<file path="src/rtl/tt_um_jleugeri_ttt_router_if.sv">
// tt_um_jleugeri_ttt_router_if: sweep handshake, connection-table write port and token-delta outputs of the router.
interface tt_um_jleugeri_ttt_router_if #(
    parameter int NUM_PROCESSORS  = 10,
    parameter int NEW_TOKENS_BITS = 4
);
    localparam int IDX_W = $clog2(NUM_PROCESSORS);
    logic                                        go;
    logic [2*NUM_PROCESSORS-1:0]                 tstartstop;
    logic                                        cfg_we;
    logic [IDX_W-1:0]                            cfg_addr;
    logic                                        cfg_valid;
    logic [IDX_W-1:0]                            cfg_first;
    logic [IDX_W-1:0]                            cfg_last;
    logic [NEW_TOKENS_BITS-1:0]                  cfg_good_w;
    logic [NEW_TOKENS_BITS-1:0]                  cfg_bad_w;
    logic                                        hot;
    logic                                        done;
    logic                                        enable;
    logic [NUM_PROCESSORS*NEW_TOKENS_BITS-1:0]   new_good_tokens;
    logic [NUM_PROCESSORS*NEW_TOKENS_BITS-1:0]   new_bad_tokens;
    modport master (
        output go, tstartstop, cfg_we, cfg_addr, cfg_valid, cfg_first, cfg_last, cfg_good_w, cfg_bad_w,
        input  hot, done, enable, new_good_tokens, new_bad_tokens
    );
    modport slave (
        input  go, tstartstop, cfg_we, cfg_addr, cfg_valid, cfg_first, cfg_last, cfg_good_w, cfg_bad_w,
        output hot, done, enable, new_good_tokens, new_bad_tokens
    );
endinterface

</file>
<file path="src/rtl/tt_um_jleugeri_ttt_router.sv">
// tt_um_jleugeri_ttt_router: sweeps start/stop flags, fans each active source out over its target range.
// Define TTT_ROUTER_SATURATE_EN to clamp accumulators; otherwise they wrap.
module tt_um_jleugeri_ttt_router #(
    parameter int NUM_PROCESSORS  = 10,
    parameter int NEW_TOKENS_BITS = 4
) (
    input logic clk,
    input logic rst_n,
    tt_um_jleugeri_ttt_router_if.slave bus
);
    localparam int N     = NUM_PROCESSORS;
    localparam int B     = NEW_TOKENS_BITS;
    localparam int IDX_W = $clog2(N);
    localparam logic [IDX_W-1:0]  LAST_IDX = IDX_W'(N - 1);
    localparam logic signed [B+1:0] SMAX = (B+2)'(2 ** (B - 1) - 1);
    localparam logic signed [B+1:0] SMIN = ~SMAX;

    typedef enum logic [1:0] {IDLE, SCAN, FANOUT, DONE} state_t;

    state_t                  state_q, state_d;
    logic [IDX_W-1:0]        src_q, src_d, tgt_q, tgt_d;
    logic                    hot_q, done_q, en_q;
    logic [N-1:0]            start_q, stop_q, valid_q;
    logic [IDX_W-1:0]        first_q [N];
    logic [IDX_W-1:0]        last_q [N];
    logic signed [B-1:0]     good_w_q [N];
    logic signed [B-1:0]     bad_w_q [N];
    logic signed [B-1:0]     good_q [N];
    logic signed [B-1:0]     bad_q [N];
    logic                    start, act, at_end;
    logic [IDX_W-1:0]        last_eff;

    // Wide domain keeps negation of the most negative weight exact before reduction.
    function automatic logic signed [B-1:0] accum(input logic signed [B-1:0] acc,
                                                  input logic signed [B-1:0] w, input logic neg);
        logic signed [B+1:0] s;
        s = neg ? (B+2)'(acc) - (B+2)'(w) : (B+2)'(acc) + (B+2)'(w);
`ifdef TTT_ROUTER_SATURATE_EN
        return s > SMAX ? SMAX[B-1:0] : s < SMIN ? SMIN[B-1:0] : s[B-1:0];
`else
        return s[B-1:0];
`endif
    endfunction

    assign start    = state_q == IDLE && bus.go;
    assign last_eff = last_q[src_q] > LAST_IDX ? LAST_IDX : last_q[src_q];
    assign act      = (start_q[src_q] ^ stop_q[src_q]) && valid_q[src_q]
                      && first_q[src_q] <= last_q[src_q] && first_q[src_q] <= LAST_IDX;
    assign at_end   = tgt_q == last_eff;

    always_comb begin
        state_d = state_q;
        src_d   = src_q;
        tgt_d   = tgt_q;
        unique case (state_q)
            IDLE: begin
                state_d = bus.go ? SCAN : IDLE;
                src_d   = bus.go ? '0 : src_q;
            end
            SCAN: begin
                state_d = act ? FANOUT : src_q == LAST_IDX ? DONE : SCAN;
                src_d   = act || src_q == LAST_IDX ? src_q : src_q + 1'b1;
                tgt_d   = act ? first_q[src_q] : tgt_q;
            end
            FANOUT: begin
                state_d = !at_end ? FANOUT : src_q == LAST_IDX ? DONE : SCAN;
                src_d   = at_end && src_q != LAST_IDX ? src_q + 1'b1 : src_q;
                tgt_d   = at_end ? tgt_q : tgt_q + 1'b1;
            end
            DONE: state_d = IDLE;
            default: state_d = IDLE;
        endcase
    end

    always_ff @(posedge clk) begin
        if (!rst_n) begin
            state_q <= IDLE;
            src_q   <= '0;
            tgt_q   <= '0;
            hot_q   <= 1'b0;
            done_q  <= 1'b0;
            en_q    <= 1'b0;
            start_q <= '0;
            stop_q  <= '0;
            valid_q <= '0;
            for (int i = 0; i < N; i++) begin
                first_q[i]  <= '0;
                last_q[i]   <= '0;
                good_w_q[i] <= '0;
                bad_w_q[i]  <= '0;
                good_q[i]   <= '0;
                bad_q[i]    <= '0;
            end
        end else begin
            state_q <= state_d;
            src_q   <= src_d;
            tgt_q   <= tgt_d;
            hot_q   <= state_d == SCAN || state_d == FANOUT;
            done_q  <= state_d == DONE;
            en_q    <= state_d == DONE || (en_q && !start);
            if (state_q == IDLE && bus.cfg_we && bus.cfg_addr <= LAST_IDX) begin
                valid_q[bus.cfg_addr]  <= bus.cfg_valid;
                first_q[bus.cfg_addr]  <= bus.cfg_first;
                last_q[bus.cfg_addr]   <= bus.cfg_last;
                good_w_q[bus.cfg_addr] <= bus.cfg_good_w;
                bad_w_q[bus.cfg_addr]  <= bus.cfg_bad_w;
            end
            if (start) begin
                for (int i = 0; i < N; i++) begin
                    start_q[i] <= bus.tstartstop[2*i];
                    stop_q[i]  <= bus.tstartstop[2*i+1];
                    good_q[i]  <= '0;
                    bad_q[i]   <= '0;
                end
            end
            if (state_q == FANOUT) begin
                good_q[tgt_q] <= accum(good_q[tgt_q], good_w_q[src_q], stop_q[src_q]);
                bad_q[tgt_q]  <= accum(bad_q[tgt_q], bad_w_q[src_q], stop_q[src_q]);
            end
        end
    end

    assign bus.hot    = hot_q;
    assign bus.done   = done_q;
    assign bus.enable = en_q;

    for (genvar g = 0; g < N; g++) begin : g_out
        assign bus.new_good_tokens[g*B +: B] = good_q[g];
        assign bus.new_bad_tokens[g*B +: B]  = bad_q[g];
    end
endmodule
</file>
<file path="src/flat_wrapper.sv">
// flat-port wrapper written by rule: the top's interface ports become plain ports
module tt_um_jleugeri_ttt_router_flat 
#(
    parameter int NUM_PROCESSORS  = 10,
    parameter int NEW_TOKENS_BITS = 4
)
  (clk, rst_n, bus_go, bus_tstartstop, bus_cfg_we, bus_cfg_addr, bus_cfg_valid, bus_cfg_first, bus_cfg_last, bus_cfg_good_w, bus_cfg_bad_w, bus_hot, bus_done, bus_enable, bus_new_good_tokens, bus_new_bad_tokens);
  tt_um_jleugeri_ttt_router_if #(.NUM_PROCESSORS(NUM_PROCESSORS), .NEW_TOKENS_BITS(NEW_TOKENS_BITS)) bus_i ();
  input logic clk;
  input logic rst_n;
  input wire logic [$bits(bus_i.go)-1:0] bus_go;
  input wire logic [$bits(bus_i.tstartstop)-1:0] bus_tstartstop;
  input wire logic [$bits(bus_i.cfg_we)-1:0] bus_cfg_we;
  input wire logic [$bits(bus_i.cfg_addr)-1:0] bus_cfg_addr;
  input wire logic [$bits(bus_i.cfg_valid)-1:0] bus_cfg_valid;
  input wire logic [$bits(bus_i.cfg_first)-1:0] bus_cfg_first;
  input wire logic [$bits(bus_i.cfg_last)-1:0] bus_cfg_last;
  input wire logic [$bits(bus_i.cfg_good_w)-1:0] bus_cfg_good_w;
  input wire logic [$bits(bus_i.cfg_bad_w)-1:0] bus_cfg_bad_w;
  output wire logic [$bits(bus_i.hot)-1:0] bus_hot;
  output wire logic [$bits(bus_i.done)-1:0] bus_done;
  output wire logic [$bits(bus_i.enable)-1:0] bus_enable;
  output wire logic [$bits(bus_i.new_good_tokens)-1:0] bus_new_good_tokens;
  output wire logic [$bits(bus_i.new_bad_tokens)-1:0] bus_new_bad_tokens;
  assign bus_i.go = bus_go;
  assign bus_i.tstartstop = bus_tstartstop;
  assign bus_i.cfg_we = bus_cfg_we;
  assign bus_i.cfg_addr = bus_cfg_addr;
  assign bus_i.cfg_valid = bus_cfg_valid;
  assign bus_i.cfg_first = bus_cfg_first;
  assign bus_i.cfg_last = bus_cfg_last;
  assign bus_i.cfg_good_w = bus_cfg_good_w;
  assign bus_i.cfg_bad_w = bus_cfg_bad_w;
  assign bus_hot = bus_i.hot;
  assign bus_done = bus_i.done;
  assign bus_enable = bus_i.enable;
  assign bus_new_good_tokens = bus_i.new_good_tokens;
  assign bus_new_bad_tokens = bus_i.new_bad_tokens;
  tt_um_jleugeri_ttt_router #(.NUM_PROCESSORS(NUM_PROCESSORS), .NEW_TOKENS_BITS(NEW_TOKENS_BITS)) u_core (.clk(clk), .rst_n(rst_n), .bus(bus_i));
endmodule
</file>
<file path="config.mk">
export PLATFORM = ihp-sg13g2
export DESIGN_NAME = tt_um_jleugeri_ttt_router_flat
export DESIGN_NICKNAME = d
export VERILOG_FILES = /design/src/rtl/tt_um_jleugeri_ttt_router_if.sv /design/src/rtl/tt_um_jleugeri_ttt_router.sv /design/src/flat_wrapper.sv
export SDC_FILE = /design/constraint.sdc
export NUM_CORES = 1
export LEC_CHECK = 0
export ABC_AREA = 1
export BUFFER_PORTS_ARGS = -buffer_cell sg13g2_buf_2
export CAP_MARGIN = 40
export CORE_UTILIZATION = 45
export DETAILED_ROUTE_END_ITERATION = 6
export GPL_TIMING_DRIVEN = 0
export PLACE_DENSITY_LB_ADDON = 0.1
export SLEW_MARGIN = 25
export SYNTH_ARGS = -nofsm -noshare
export SYNTH_HDL_FRONTEND = slang
export SYNTH_SLANG_ARGS = --single-unit
</file>
<file path="constraint.sdc">
create_clock -name clk -period 4.16 [get_ports clk]
set_input_delay 0.624 -clock clk [delete_from_list [all_inputs] [get_ports clk]]
set_output_delay 0.624 -clock clk [all_outputs]
set_load 0.05 [all_outputs]
</file>
## Yosys cells after proc, flatten, opt, wreduce, memory -nomap -nowiden

Memory sizes are Yosys's and may differ from the RTL's. A register that Yosys moved wholly into a read port is not among the register bits.
Index checks and enable logic that the tools add are counted.

| word-level totals | value |
|---|---|
| bits of input ports | 45 |
| flip-flop bits (word level) | 43 |
| memories kept | 6 |
| RAM bits | 240 |

| cells by class | value |
|---|---|
| multiplexer cells | 84 |
| bitwise logic cells | 21 |
| magnitude comparators | 7 |
| reductions and logical operators | 24 |
| add/subtract/negate cells | 6 |
| equal/unequal tests | 14 |

Memories:

| memory | words | width | read ports | clocked after Yosys merged registers in | wr ports | RTL line | RTL |
|---|---|---|---|---|---|---|---|
| u_core.bad_q | 10 | 4 | 11 | 1 | 10 | tt_um_jleugeri_ttt_router.sv:29 | `logic signed [B-1:0] bad_q [N];` |
| u_core.bad_w_q | 10 | 4 | 1 | 1 | 10 | tt_um_jleugeri_ttt_router.sv:27 | `logic signed [B-1:0] bad_w_q [N];` |
| u_core.first_q | 10 | 4 | 1 | 1 | 10 | tt_um_jleugeri_ttt_router.sv:24 | `logic [IDX_W-1:0] first_q [N];` |
| u_core.good_q | 10 | 4 | 11 | 1 | 10 | tt_um_jleugeri_ttt_router.sv:28 | `logic signed [B-1:0] good_q [N];` |
| u_core.good_w_q | 10 | 4 | 1 | 1 | 10 | tt_um_jleugeri_ttt_router.sv:26 | `logic signed [B-1:0] good_w_q [N];` |
| u_core.last_q | 10 | 4 | 1 | 1 | 10 | tt_um_jleugeri_ttt_router.sv:25 | `logic [IDX_W-1:0] last_q [N];` |

Operator list:

| kind | number |
|---|---|
| $mux W4 | 52 |
| $reduce_or A4 Y1 | 6 |
| $mux W1 | 21 |
| $or A1 B1 Y1 | 20 |
| $bmux W1 S4 | 3 |
| $pmux W4 S3 | 1 |
| $bwmux W10 | 1 |
| $lt A4 B5 Y1 const B | 2 |
| $logic_and A1 B1 Y1 | 9 |
| $add A4 B1 Y4 const B | 2 |
| $add A4 B4 Y4 | 2 |
| $eq A2 B2 Y1 const B | 4 |
| $le A4 B4 Y1 const B | 2 |
| $pmux W2 S4 | 1 |
| $pmux W4 S2 | 1 |
| $sub A4 B4 Y4 | 2 |
| $mux W2 | 3 |
| $ne A2 B2 Y1 const B | 3 |
| $demux W1 S4 | 1 |
| $eq A2 B1 Y1 const B | 2 |
| $eq A4 B4 Y1 | 1 |
| $eq A4 B4 Y1 const B | 1 |
| $ge A4 B1 Y1 const B | 1 |
| $gt A4 B4 Y1 const B | 1 |
| 11 further kinds | 14 |

## Depth between registers and ports, before layout

Gate-level depths: netlist of run 1.

| logic depth | value |
|---|---|
| depth in word-level cells | 11 |
| mapped depth | 21 |

## Worst setup path before layout of run 1

OpenSTA, ideal clock, no wires.

| timing path | value |
|---|---|
| path kind | input-to-reg |
| from | input bus_cfg_addr[1] |
| to | memory u_core.bad_w_q[6][3] (netlist bit) |
| data required time | 4,036 ps |
| path buffers | 6 |
| arrival time | 1,689 ps |
| stages on the path | 13 |
| setup time | 124 ps |
| slack | 2,347 ps |
| cell sequence | buf_1 o21ai_1 nand3_1 buf_2 nor2_1 buf_2 nand3_1 buf_2 and2_1 buf_1 buf_2 nand2_1 o21ai_1 |

RTL lines:

| item | RTL line | RTL |
|---|---|---|
| start: declaration | flat_wrapper.sv:14 | `input wire logic [$bits(bus_i.cfg_addr)-1:0] bus_cfg_addr;` |
| end: declaration | tt_um_jleugeri_ttt_router.sv:27 |  |

==> results of run 1 <==
-- report_power, final --
part | total, mW | internal [mW] | switching, mW
clock | 2.89 | 1.86 | 1.03
combinational | 1.32 | 0.517 | 0.801
sequential | 4.51 | 4.49 | 0.0214
total | 8.72 | 6.87 | 1.85
-- cells in the final DEF, fill, tap and decap left out, types with 122 or more instances in the layout --
cell	n
dfrbpq_1	339
buf_1	182
o21ai_1	351
nand2_1	495
a21oi_1	135
inv_1	200
tiehi	339
nand3_1	162
nor2_1	122
buf_2	147
-- worst min path at each step --
stage                                        to  slack [ps]
final                     u_core.good_w_q[2][1]         280
after detailed placement      u_core.start_q[7]         280
after global placement    u_core.good_w_q[9][0]         270
after floorplan               u_core.start_q[9]         270
after global routing        u_core.last_q[3][2]         300
after CTS                     u_core.start_q[7]         290
-- cell families (layout without fill, tap and decap cells) --
family / Yosys count / in the layout / synth area share
AND/OR/NAND/NOR: 993 / 993 / 0.2458
AO/OA/AOI/OAI: 499 / 499 / 0.1369
buffers and inverters: 377 / 664 / 0.1133
flip-flops: 339 / 339 / 0.4958
XOR/XNOR: 11 / 11 / 0.004767
multiplexers: 6 / 6 / 0.003250
other: 1 / 339 / 0.0002167
-- stage by stage --
| stage | cell area [sq um] | hold slack (ps) |
|---|---|---|
| finish | 40270 | 284.2 |
| CTS | 40270 | 286.5 |
| global placement | 37050 | 274.8 |
| detailed placement | 37830 | 278.6 |
| floorplan | 35950 | 265.2 |
| global route | 40270 | 299.4 |
-- area by class of cell --
cell class | count | area (sq um) | share of cell area
Buffer | 164 | 2551 | 0.06336
Clock buffer | 58 | 2435 | 0.06047
Inverter | 213 | 1245 | 0.03091
Multi-Input combinational cell | 1509 | 13090 | 0.3250
Sequential cell | 339 | 16610 | 0.4124
Tie cell | 339 | 2460 | 0.06110
Timing Repair Buffer | 229 | 1882 | 0.04673
-- metal layers --
layer,GRT usage,vias up
Metal1,-,8344
Metal2,0.2674,7546
Metal3,0.2125,454
Metal4,0.003181,4
Metal5,0,-
-- flip-flops by register name (all words and copies together), names as in the netlist, named ones only --
register	cells
u_core.bad_q	64
u_core.bad_w_q	40
u_core.bus.done	1
u_core.bus.enable	1
u_core.bus.hot	1
u_core.first_q	40
u_core.good_q	64
u_core.good_w_q	40
u_core.last_q	40
u_core.src_q	4
u_core.start_q	10
u_core.state_q	2
u_core.stop_q	10
u_core.tgt_q	4
u_core.valid_q	10
-- worst reg2reg max path, delay by kind of cell (launching register included) --
family,cells,stage delay (ps)
AO/OA/AOI/OAI,3,300
buffers and inverters,13,1940
AND/OR/NAND/NOR,4,370
flip-flops,1,250
XOR/XNOR,2,300
==> flow_metrics.tcl, run 1 <==
set metrics [dict create \
    filler_cell_count 4174 \
    reg2regPathDepth 22 \
    dr_wl_metal4_um 3520 \
    drt-initial-drc-count 909 \
    min_period_ps 3290 \
    vias 16350 \
    synth-main-ff-cell "dfrbpq_1" \
    hold_depth 2 \
    max_clock_freq_mhz 303.9 \
    die_y_um 307.8 \
    grt_pass1_wl_um 127600 \
    cts_buffers 52 \
    vias_per_cell 5.734 \
    rsz0062_at_grt "false" \
    timing_hold_violations_final 0 \
    syn_to_final_growth_pct 20.21 \
    worst_slew_pin_slew_ps 585.3 \
    slowest_delay_ps 280 \
    final_util 0.5513 \
    grt_max_degree 9 \
    powerDensity_nw_per_um2 216.6 \
    clock_sinks 339 \
    synth.cell_area_sq_um 33500 \
    post-route-period-util 0.7909 \
    htree_levels 3 \
    finalSetupTns_ps 0 \
    crit_path_end_kind "flip-flop" \
    clk_pin_slew_ps 30 \
    yosysMostFrequentCell "nand2_1" \
    worst_ep_required_time_ps 4380 \
    path_delay_family "buffers and inverters" \
    highest_layer "Metal5" \
    drc 0 \
    gp_congestion 0.5105 \
    post_drt_wl_per_cell_um 30.63 \
    min_path_type "reg -> reg" \
    grtUsageTotal 0.1197 \
    synth_cell_types 34 \
    hp-start "u_core.good_w_q[2][1]" \
    cts_tree "built" \
    worstSetupPathType "reg -> reg" \
    clk_path_buf_depth 3 \
    status "finished, final reports clean" \
    die_w_um 307.8 \
    cp-endpoint "u_core.good_q[14][3]" \
    drive_gt1_frac 0.1385 \
    diodes 0 \
    yosysTopAreaCell "dfrbpq_1" \
    yosysSeqAreaShare 0.4958 \
    drv_fanout 0 \
    skew_ps 8.645 \
    relSlewSlack 0.7666 \
    synth.avg_cell_area_sq_um 15.05 \
    cts_hold_buf 0 \
    slew_viol_final 0 \
    cpMostUsedCell "buf_1" \
    ant_nets 0 \
    initial_core_util 0.4586 \
    dr_wl_metal3_um 42630 \
    worstPathMaxFanout 8 \
    io_pins 128 \
    dp.final_hpwl_um 68220 \
    row_count 71 \
    antenna_found_initial 0 \
    first_global_vias 16510 \
    r2r_end "u_core.good_q[14][3]" \
    path_cells "buf_16 > inv_8 > buf_1 > buf_16 > buf_1 > buf_16 > buf_1 > buf_8 > buf_1 > o21ai_1 > a21oi_1 > o21ai_1 > nand3_1 > xor2_1 > xor2_1 > inv_1 > nand2_2 > buf_8 > buf_16 > buf_1 > nand3_1 > nand2_2" \
    clk_latency_ps 340 \
    layout.nets 2892 \
    r2r_slack_ps 870 \
    p_leak_nw 2264 \
    die_area_sq_um 94760 \
    synthTopCellsByCount "495 x nand2_1, 351 x o21ai_1, 339 x dfrbpq_1" \
    synth_top_area_frac 0.4958 \
    synth_area_leaders "dfrbpq_1 50%, nand2_1 11%, o21ai_1 9.5%" \
    cp_slowest_cell "buf_1" \
    grt_overflow 0 \
    worst_slack_ps 869.9 \
    start_kind "flip-flop" \
    dr.pass1.iters 4 \
    maxCapViolations 0 \
    root_buffer "buf_8" \
    synth-seq-cells 339 \
    dp_cells 2793 \
    pre_cts_ws_ps 870.8 \
    port_buffers 121 \
    synth_warnings 7 \
    taps 0 \
    synthCells 2226 \
    cp.buffers_inverters 13 \
    core-area_sq_um 73040 \
    wl_metal2_um 41140 \
    power_mw 8.721 \
    setup_violations 0 \
    drt_wl_total_um 87340 \
    ir_worst_vdd_mv 6.530 \
    cp.arrival_ps 3510 \
    cp_num_cells 22 \
    cts_resized 0 \
    final_cells 2851 \
    cts_setup_buffers 0 \
]
(Power assumes the default switching activity.)
==> inputs of run 2 (changes only) <==
clock period = 3.45 ns   (was 4.16 ns; I/O delays follow)
==> run 2 against run 1 <==
Global-route usage did not move; non-clock buffer count did not move; critical path depth did not move; sequential power rose by 21%; fmax rose by 2.3%; clock skew barely moved.
==> flow_metrics.tcl, run 2 (same netlist as run 1, synthesis figures left out) <==
set metrics [dict create \
    final_cell_mix "495 x nand2_1, 351 x o21ai_1, 339 x dfrbpq_1, 339 x tiehi, 200 x inv_1" \
    fin_hold_ws_ps 284.2 \
    antenna_found_initial 0 \
    layout.nets 2892 \
    relSlewSlack 0.7666 \
    row_count 71 \
    p_int_mw 8.281 \
    htree_levels 3 \
    filler_cell_count 4173 \
    vias 16330 \
    grt_max_degree 9 \
    multi_input_area_sq_um 13090 \
    mostFrequentLayoutCell "nand2_1" \
    syn_to_final_growth_pct 20.22 \
    swShare 0.2124 \
    root_buffer "buf_8" \
    clock_sinks 339 \
    rsz0062_at_grt "false" \
    drt_wl_total_um 87330 \
    p_leak_nw 2264 \
    seq_area_sq_um 16610 \
    clkPwrFrac 0.332 \
    finalSetupTns_ps 0 \
    largestRegisters "u_core.bad_q: 64 flops, u_core.good_q: 64 flops" \
    port_buffers 121 \
    clk_latency_ps 340 \
    worstPathMaxFanout 8 \
    dr_wl_metal3_um 42630 \
    core-area_sq_um 73040 \
    taps 0 \
    dr.pass1.iters 4 \
    die_w_um 307.8 \
    dp.final_hpwl_um 68220 \
    slew_viol_final 0 \
    wl_metal2_um 41190 \
    cp.arrival_ps 3440 \
    ant_nets 0 \
    timing_hold_violations_final 0 \
    drc 0 \
    design_area_sq_um 40270 \
    cts_resized 0 \
    cts_buffers 52 \
    max_clock_freq_mhz 311.0 \
    status "finished, final reports clean" \
    grt_overflow 0 \
    worstSetupPathType "reg -> reg" \
    io_pins 128 \
    powerDensity_nw_per_um2 261.2 \
    drv_fanout 0 \
    pre_cts_ws_ps 160.8 \
    cts_setup_buffers 0 \
    skew_ps 8.662 \
    gp_congestion 0.5105 \
    setup_violations 0 \
    cts_tree "built" \
    cts_hold_buf 0 \
    initial_core_util 0.4586 \
    crit_path_end_kind "flip-flop" \
    grtUsageTotal 0.1197 \
    drt-initial-drc-count 903 \
    seqPwrFrac 0.517 \
    clk_path_buf_depth 3 \
    post_dp_cell_area_sq_um 37830 \
    worst_slew_pin_slew_ps 585.3 \
    diodes 0 \
    worst_ep_required_time_ps 3670 \
    post-route-period-util 0.9321 \
    maxCapViolations 0 \
    post_drt_wl_per_cell_um 30.63 \
    die_area_sq_um 94760 \
    switchingPower_mw 2.234 \
    first_global_vias 16510 \
    start_kind "flip-flop" \
    min_path_type "reg -> reg" \
    die_y_um 307.8 \
    grt_pass1_wl_um 127600 \
    min_period_ps 3216 \
    clk_pin_slew_ps 30 \
    power.share.combinational 0.151 \
    worst_slack_ps 234.2 \
    drive_gt1_frac 0.1389 \
    ir_worst_vdd_mv 7.873 \
    dr_wl_metal4_um 3476 \
    vias_per_cell 5.729 \
]
-- run 2: cell count changes in the layout (fill, tap and decap cells not counted) --
cell   change
buf_1      -1
buf_2      +1
-- run 2: final timing paths --
check	start	slack [ps]	cells after the start	endpoint
max	flip-flop	230	22	u_core.bad_q[10][3]
min	u_core.good_w_q[2][1]	280	2	u_core.good_w_q[2][1]
max reg2reg	flip-flop	230	22	u_core.bad_q[10][3]
min reg2reg	u_core.good_w_q[2][1]	280	2	u_core.good_w_q[2][1]
-- run 2: power groups by stage --
stage	clock, mW	sequential [mW]	combinational (mW)
floorplan	0	5.48	1.06
global placement	0	5.48	1.46
detailed placement	0	5.49	1.56
CTS	3.48	5.44	1.57
global route	3.64	5.44	1.71
finish	3.49	5.44	1.59
-- run 2: per-layer routing --
layer | up-vias | global-route usage | part of all wire
Metal2 | 7542 | 0.2674 | 0.47
Metal4 | 4 | 0.003181 | 0.040
Metal5 | - | 0 | 0.00042
Metal3 | 450 | 0.2125 | 0.49
Metal1 | 8338 | - | -
-- run 2: area by class of cell --
cell class | count | share of cell area
plain buffers | 164 | 0.06335
clock buffers | 58 | 0.06047
inverters | 213 | 0.03091
multi-input cells | 1509 | 0.3250
flip-flops and latches | 339 | 0.4124
tie cells | 339 | 0.06110
repair buffers | 229 | 0.04677
-- run 2: critical path, cell delays in order (launching register included) --
cell and delay (ps):
dfrbpq_1 280, buf_16 130, buf_16 70, buf_1 200
buf_16 140, buf_1 360, buf_16 180, buf_1 290
o21ai_1 100, o21ai_1 120, nand2_1 120, nand3_1 100
nand3_1 100, nand3_1 80, nand2_2 90, nor2_2 60
nor2b_1 40, nand2_2 40, buf_8 90, buf_8 70
buf_1 190, nand3_1 170, nand2_2 50
-- run 2: stage by stage --
step,total power [mW],utilization,cells
after floorplan,6.544,-,2564
after detailed placement,7.048,0.5179,2793
after CTS,10.49,0.5513,2851
final,10.52,0.5513,2851
after global placement,6.948,0.5072,2685
after global routing,10.79,0.5513,2851
==> inputs of run 3 (changes only) <==
CORE_ASPECT_RATIO = 0.7   (was unset)
clock period = 2.7 ns   (was 3.45 ns; I/O delays follow)
==> run 3 against run 2 <==
Critical path depth decreased by 4; die area up 0.32%; power grew 31%; largest cell class unchanged.
==> flow_metrics.tcl, run 3 (same netlist as run 1, synthesis figures left out) <==
set metrics [dict create \
    vias 16280 \
    setup_violations 0 \
    swShare 0.2124 \
    multi_input_area_sq_um 13090 \
    drv_fanout 0 \
    core-area_sq_um 73810 \
    skew_ps 7.513 \
    path_cells "buf_8 > buf_2 > inv_2 > buf_8 > buf_2 > buf_2 > buf_2 > o21ai_1 > nand3_1 > nand3_1 > nand2_1 > nand3_1 > nor2b_1 > xnor2_1 > buf_4 > buf_8 > buf_1 > a21oi_1" \
    rsz0062_at_grt "false" \
    ant_nets 0 \
    min_path_type "reg -> reg" \
    power.share.combinational 0.152 \
    worst_ep_required_time_ps 2850 \
    status "finished, final reports clean" \
    cp_slowest_cell "buf_1" \
    taps 0 \
    row_count 60 \
    worst_slew_pin_slew_ps 552.7 \
    pre_cts_ws_ps -261.3 \
    clk_pin_slew_ps 30 \
    worstSetupPathType "reg -> reg" \
    worstPathMaxFanout 8 \
    syn_to_final_growth_pct 21.09 \
    drt_wl_total_um 90070 \
    slowest_delay_ps 210 \
    vias_per_cell 5.706 \
    start_kind "flip-flop" \
    p_int_mw 10.86 \
    mostFrequentLayoutCell "nand2_1" \
    largestRegisters "u_core.bad_q: 64 flops, u_core.good_q: 64 flops" \
    htree_levels 3 \
    drt-initial-drc-count 846 \
    dp.final_hpwl_um 71670 \
    gp_congestion 0.4998 \
    die_w_um 361.1 \
    min_period_ps 2623 \
    diodes 0 \
    crit_path_end_kind "flip-flop" \
    cts_tree "built" \
    seqPwrFrac 0.504 \
    relSlewSlack 0.7796 \
    drc 0 \
    antenna_found_initial 0 \
    powerDensity_nw_per_um2 340.2 \
    drive_gt1_frac 0.1500 \
    post_dp_cell_area_sq_um 37830 \
    grtUsageTotal 0.1225 \
    die_y_um 263.3 \
    post-route-period-util 0.9714 \
    clkPwrFrac 0.344 \
    cpMostUsedCell "buf_2" \
    dr_wl_metal3_um 48340 \
    port_buffers 121 \
    grt_max_degree 9 \
    ir_worst_vdd_mv 14.40 \
    die_area_sq_um 95060 \
    final_cell_mix "494 x nand2_1, 351 x o21ai_1, 339 x dfrbpq_1, 339 x tiehi, 200 x inv_1" \
    clock_sinks 339 \
    p_leak_nw 2298 \
    worst_slack_ps 77.11 \
    grt_overflow 0 \
    switchingPower_mw 2.931 \
    first_global_vias 16750 \
    max_clock_freq_mhz 381.3 \
    power_mw 13.80 \
    finalSetupTns_ps 0 \
    io_pins 128 \
    dr_wl_metal4_um 2390 \
    cts_buffers 52 \
    design_area_sq_um 40560 \
    slew_viol_final 0 \
    initial_core_util 0.4538 \
    root_buffer "buf_16" \
    filler_cell_count 4244 \
    wl_metal2_um 38820 \
    clk_latency_ps 280 \
    grt_pass1_wl_um 131100 \
    cp.arrival_ps 2770 \
    layout.nets 2894 \
    clk_path_buf_depth 3 \
    maxCapViolations 0 \
    dr.pass1.iters 4 \
    final_util 0.5495 \
    seq_area_sq_um 16610 \
    post_drt_wl_per_cell_um 31.57 \
    timing_hold_violations_final 0 \
]
==> run 3: worst max-delay path, delay by kind of cell (launching register included) <==
kind	cells	cell delay, ps
buf+inv	10	1310
simple gates	5	640
compound gates	2	250
flops	1	190
xor+xnor	1	110
==> run 3: timing repair <==
item / in CTS / in global routing
pin swaps: 0 / 2
resized for setup: 10 / 23
setup endpoints to repair: 69 / 72
setup buffers: 0 / 2
hold buffers: 0 / 0
gates cloned: 0 / 0
==> run 3: cell type report <==
cell class	instances	share of cell area
plain buffers	164	0.06290
tie cells	339	0.06066
repair buffers	231	0.04863
clock buffers	58	0.06487
flip-flops and latches	339	0.4095
multi-input cells	1509	0.3228
inverters	213	0.03069
==> run 3: path summary, 6_finish.rpt <==
check / start / endpoint / slack [ps] / cells past startpoint
max: flip-flop / u_core.good_q[15][1] / 80 / 18
min reg2reg: u_core.stop_q[3] / u_core.stop_q[3] / 290 / 2
max reg2reg: flip-flop / u_core.good_q[15][1] / 80 / 18
min: u_core.stop_q[3] / u_core.stop_q[3] / 290 / 2
==> run 3: per-stage QoR <==
step | hold slack (ps) | instances
after CTS | 285.6 | 2851
after floorplan | 265.2 | 2564
final | 285.7 | 2853
after global placement | 274.9 | 2685
after detailed placement | 278.8 | 2793
after global routing | 293.0 | 2853
==> run 3: power groups by stage <==
stage	combinational, mW	clock, mW	sequential [mW]
floorplan	1.36	0	7.01
global placement	1.89	0	7.01
detailed placement	2.01	0	7.01
CTS	2.02	4.74	6.95
global route	2.23	4.92	6.96
finish	2.10	4.74	6.95
==> run 3: per-layer routing <==
metal   vias to the layer above  part of all wire  global-route usage
Metal1                     8330                 -                   -
Metal2                     7532              0.43              0.2447
Metal3                      396              0.54              0.2403
Metal4                       20             0.027            0.001172
Metal5                        -            0.0058            0.001965
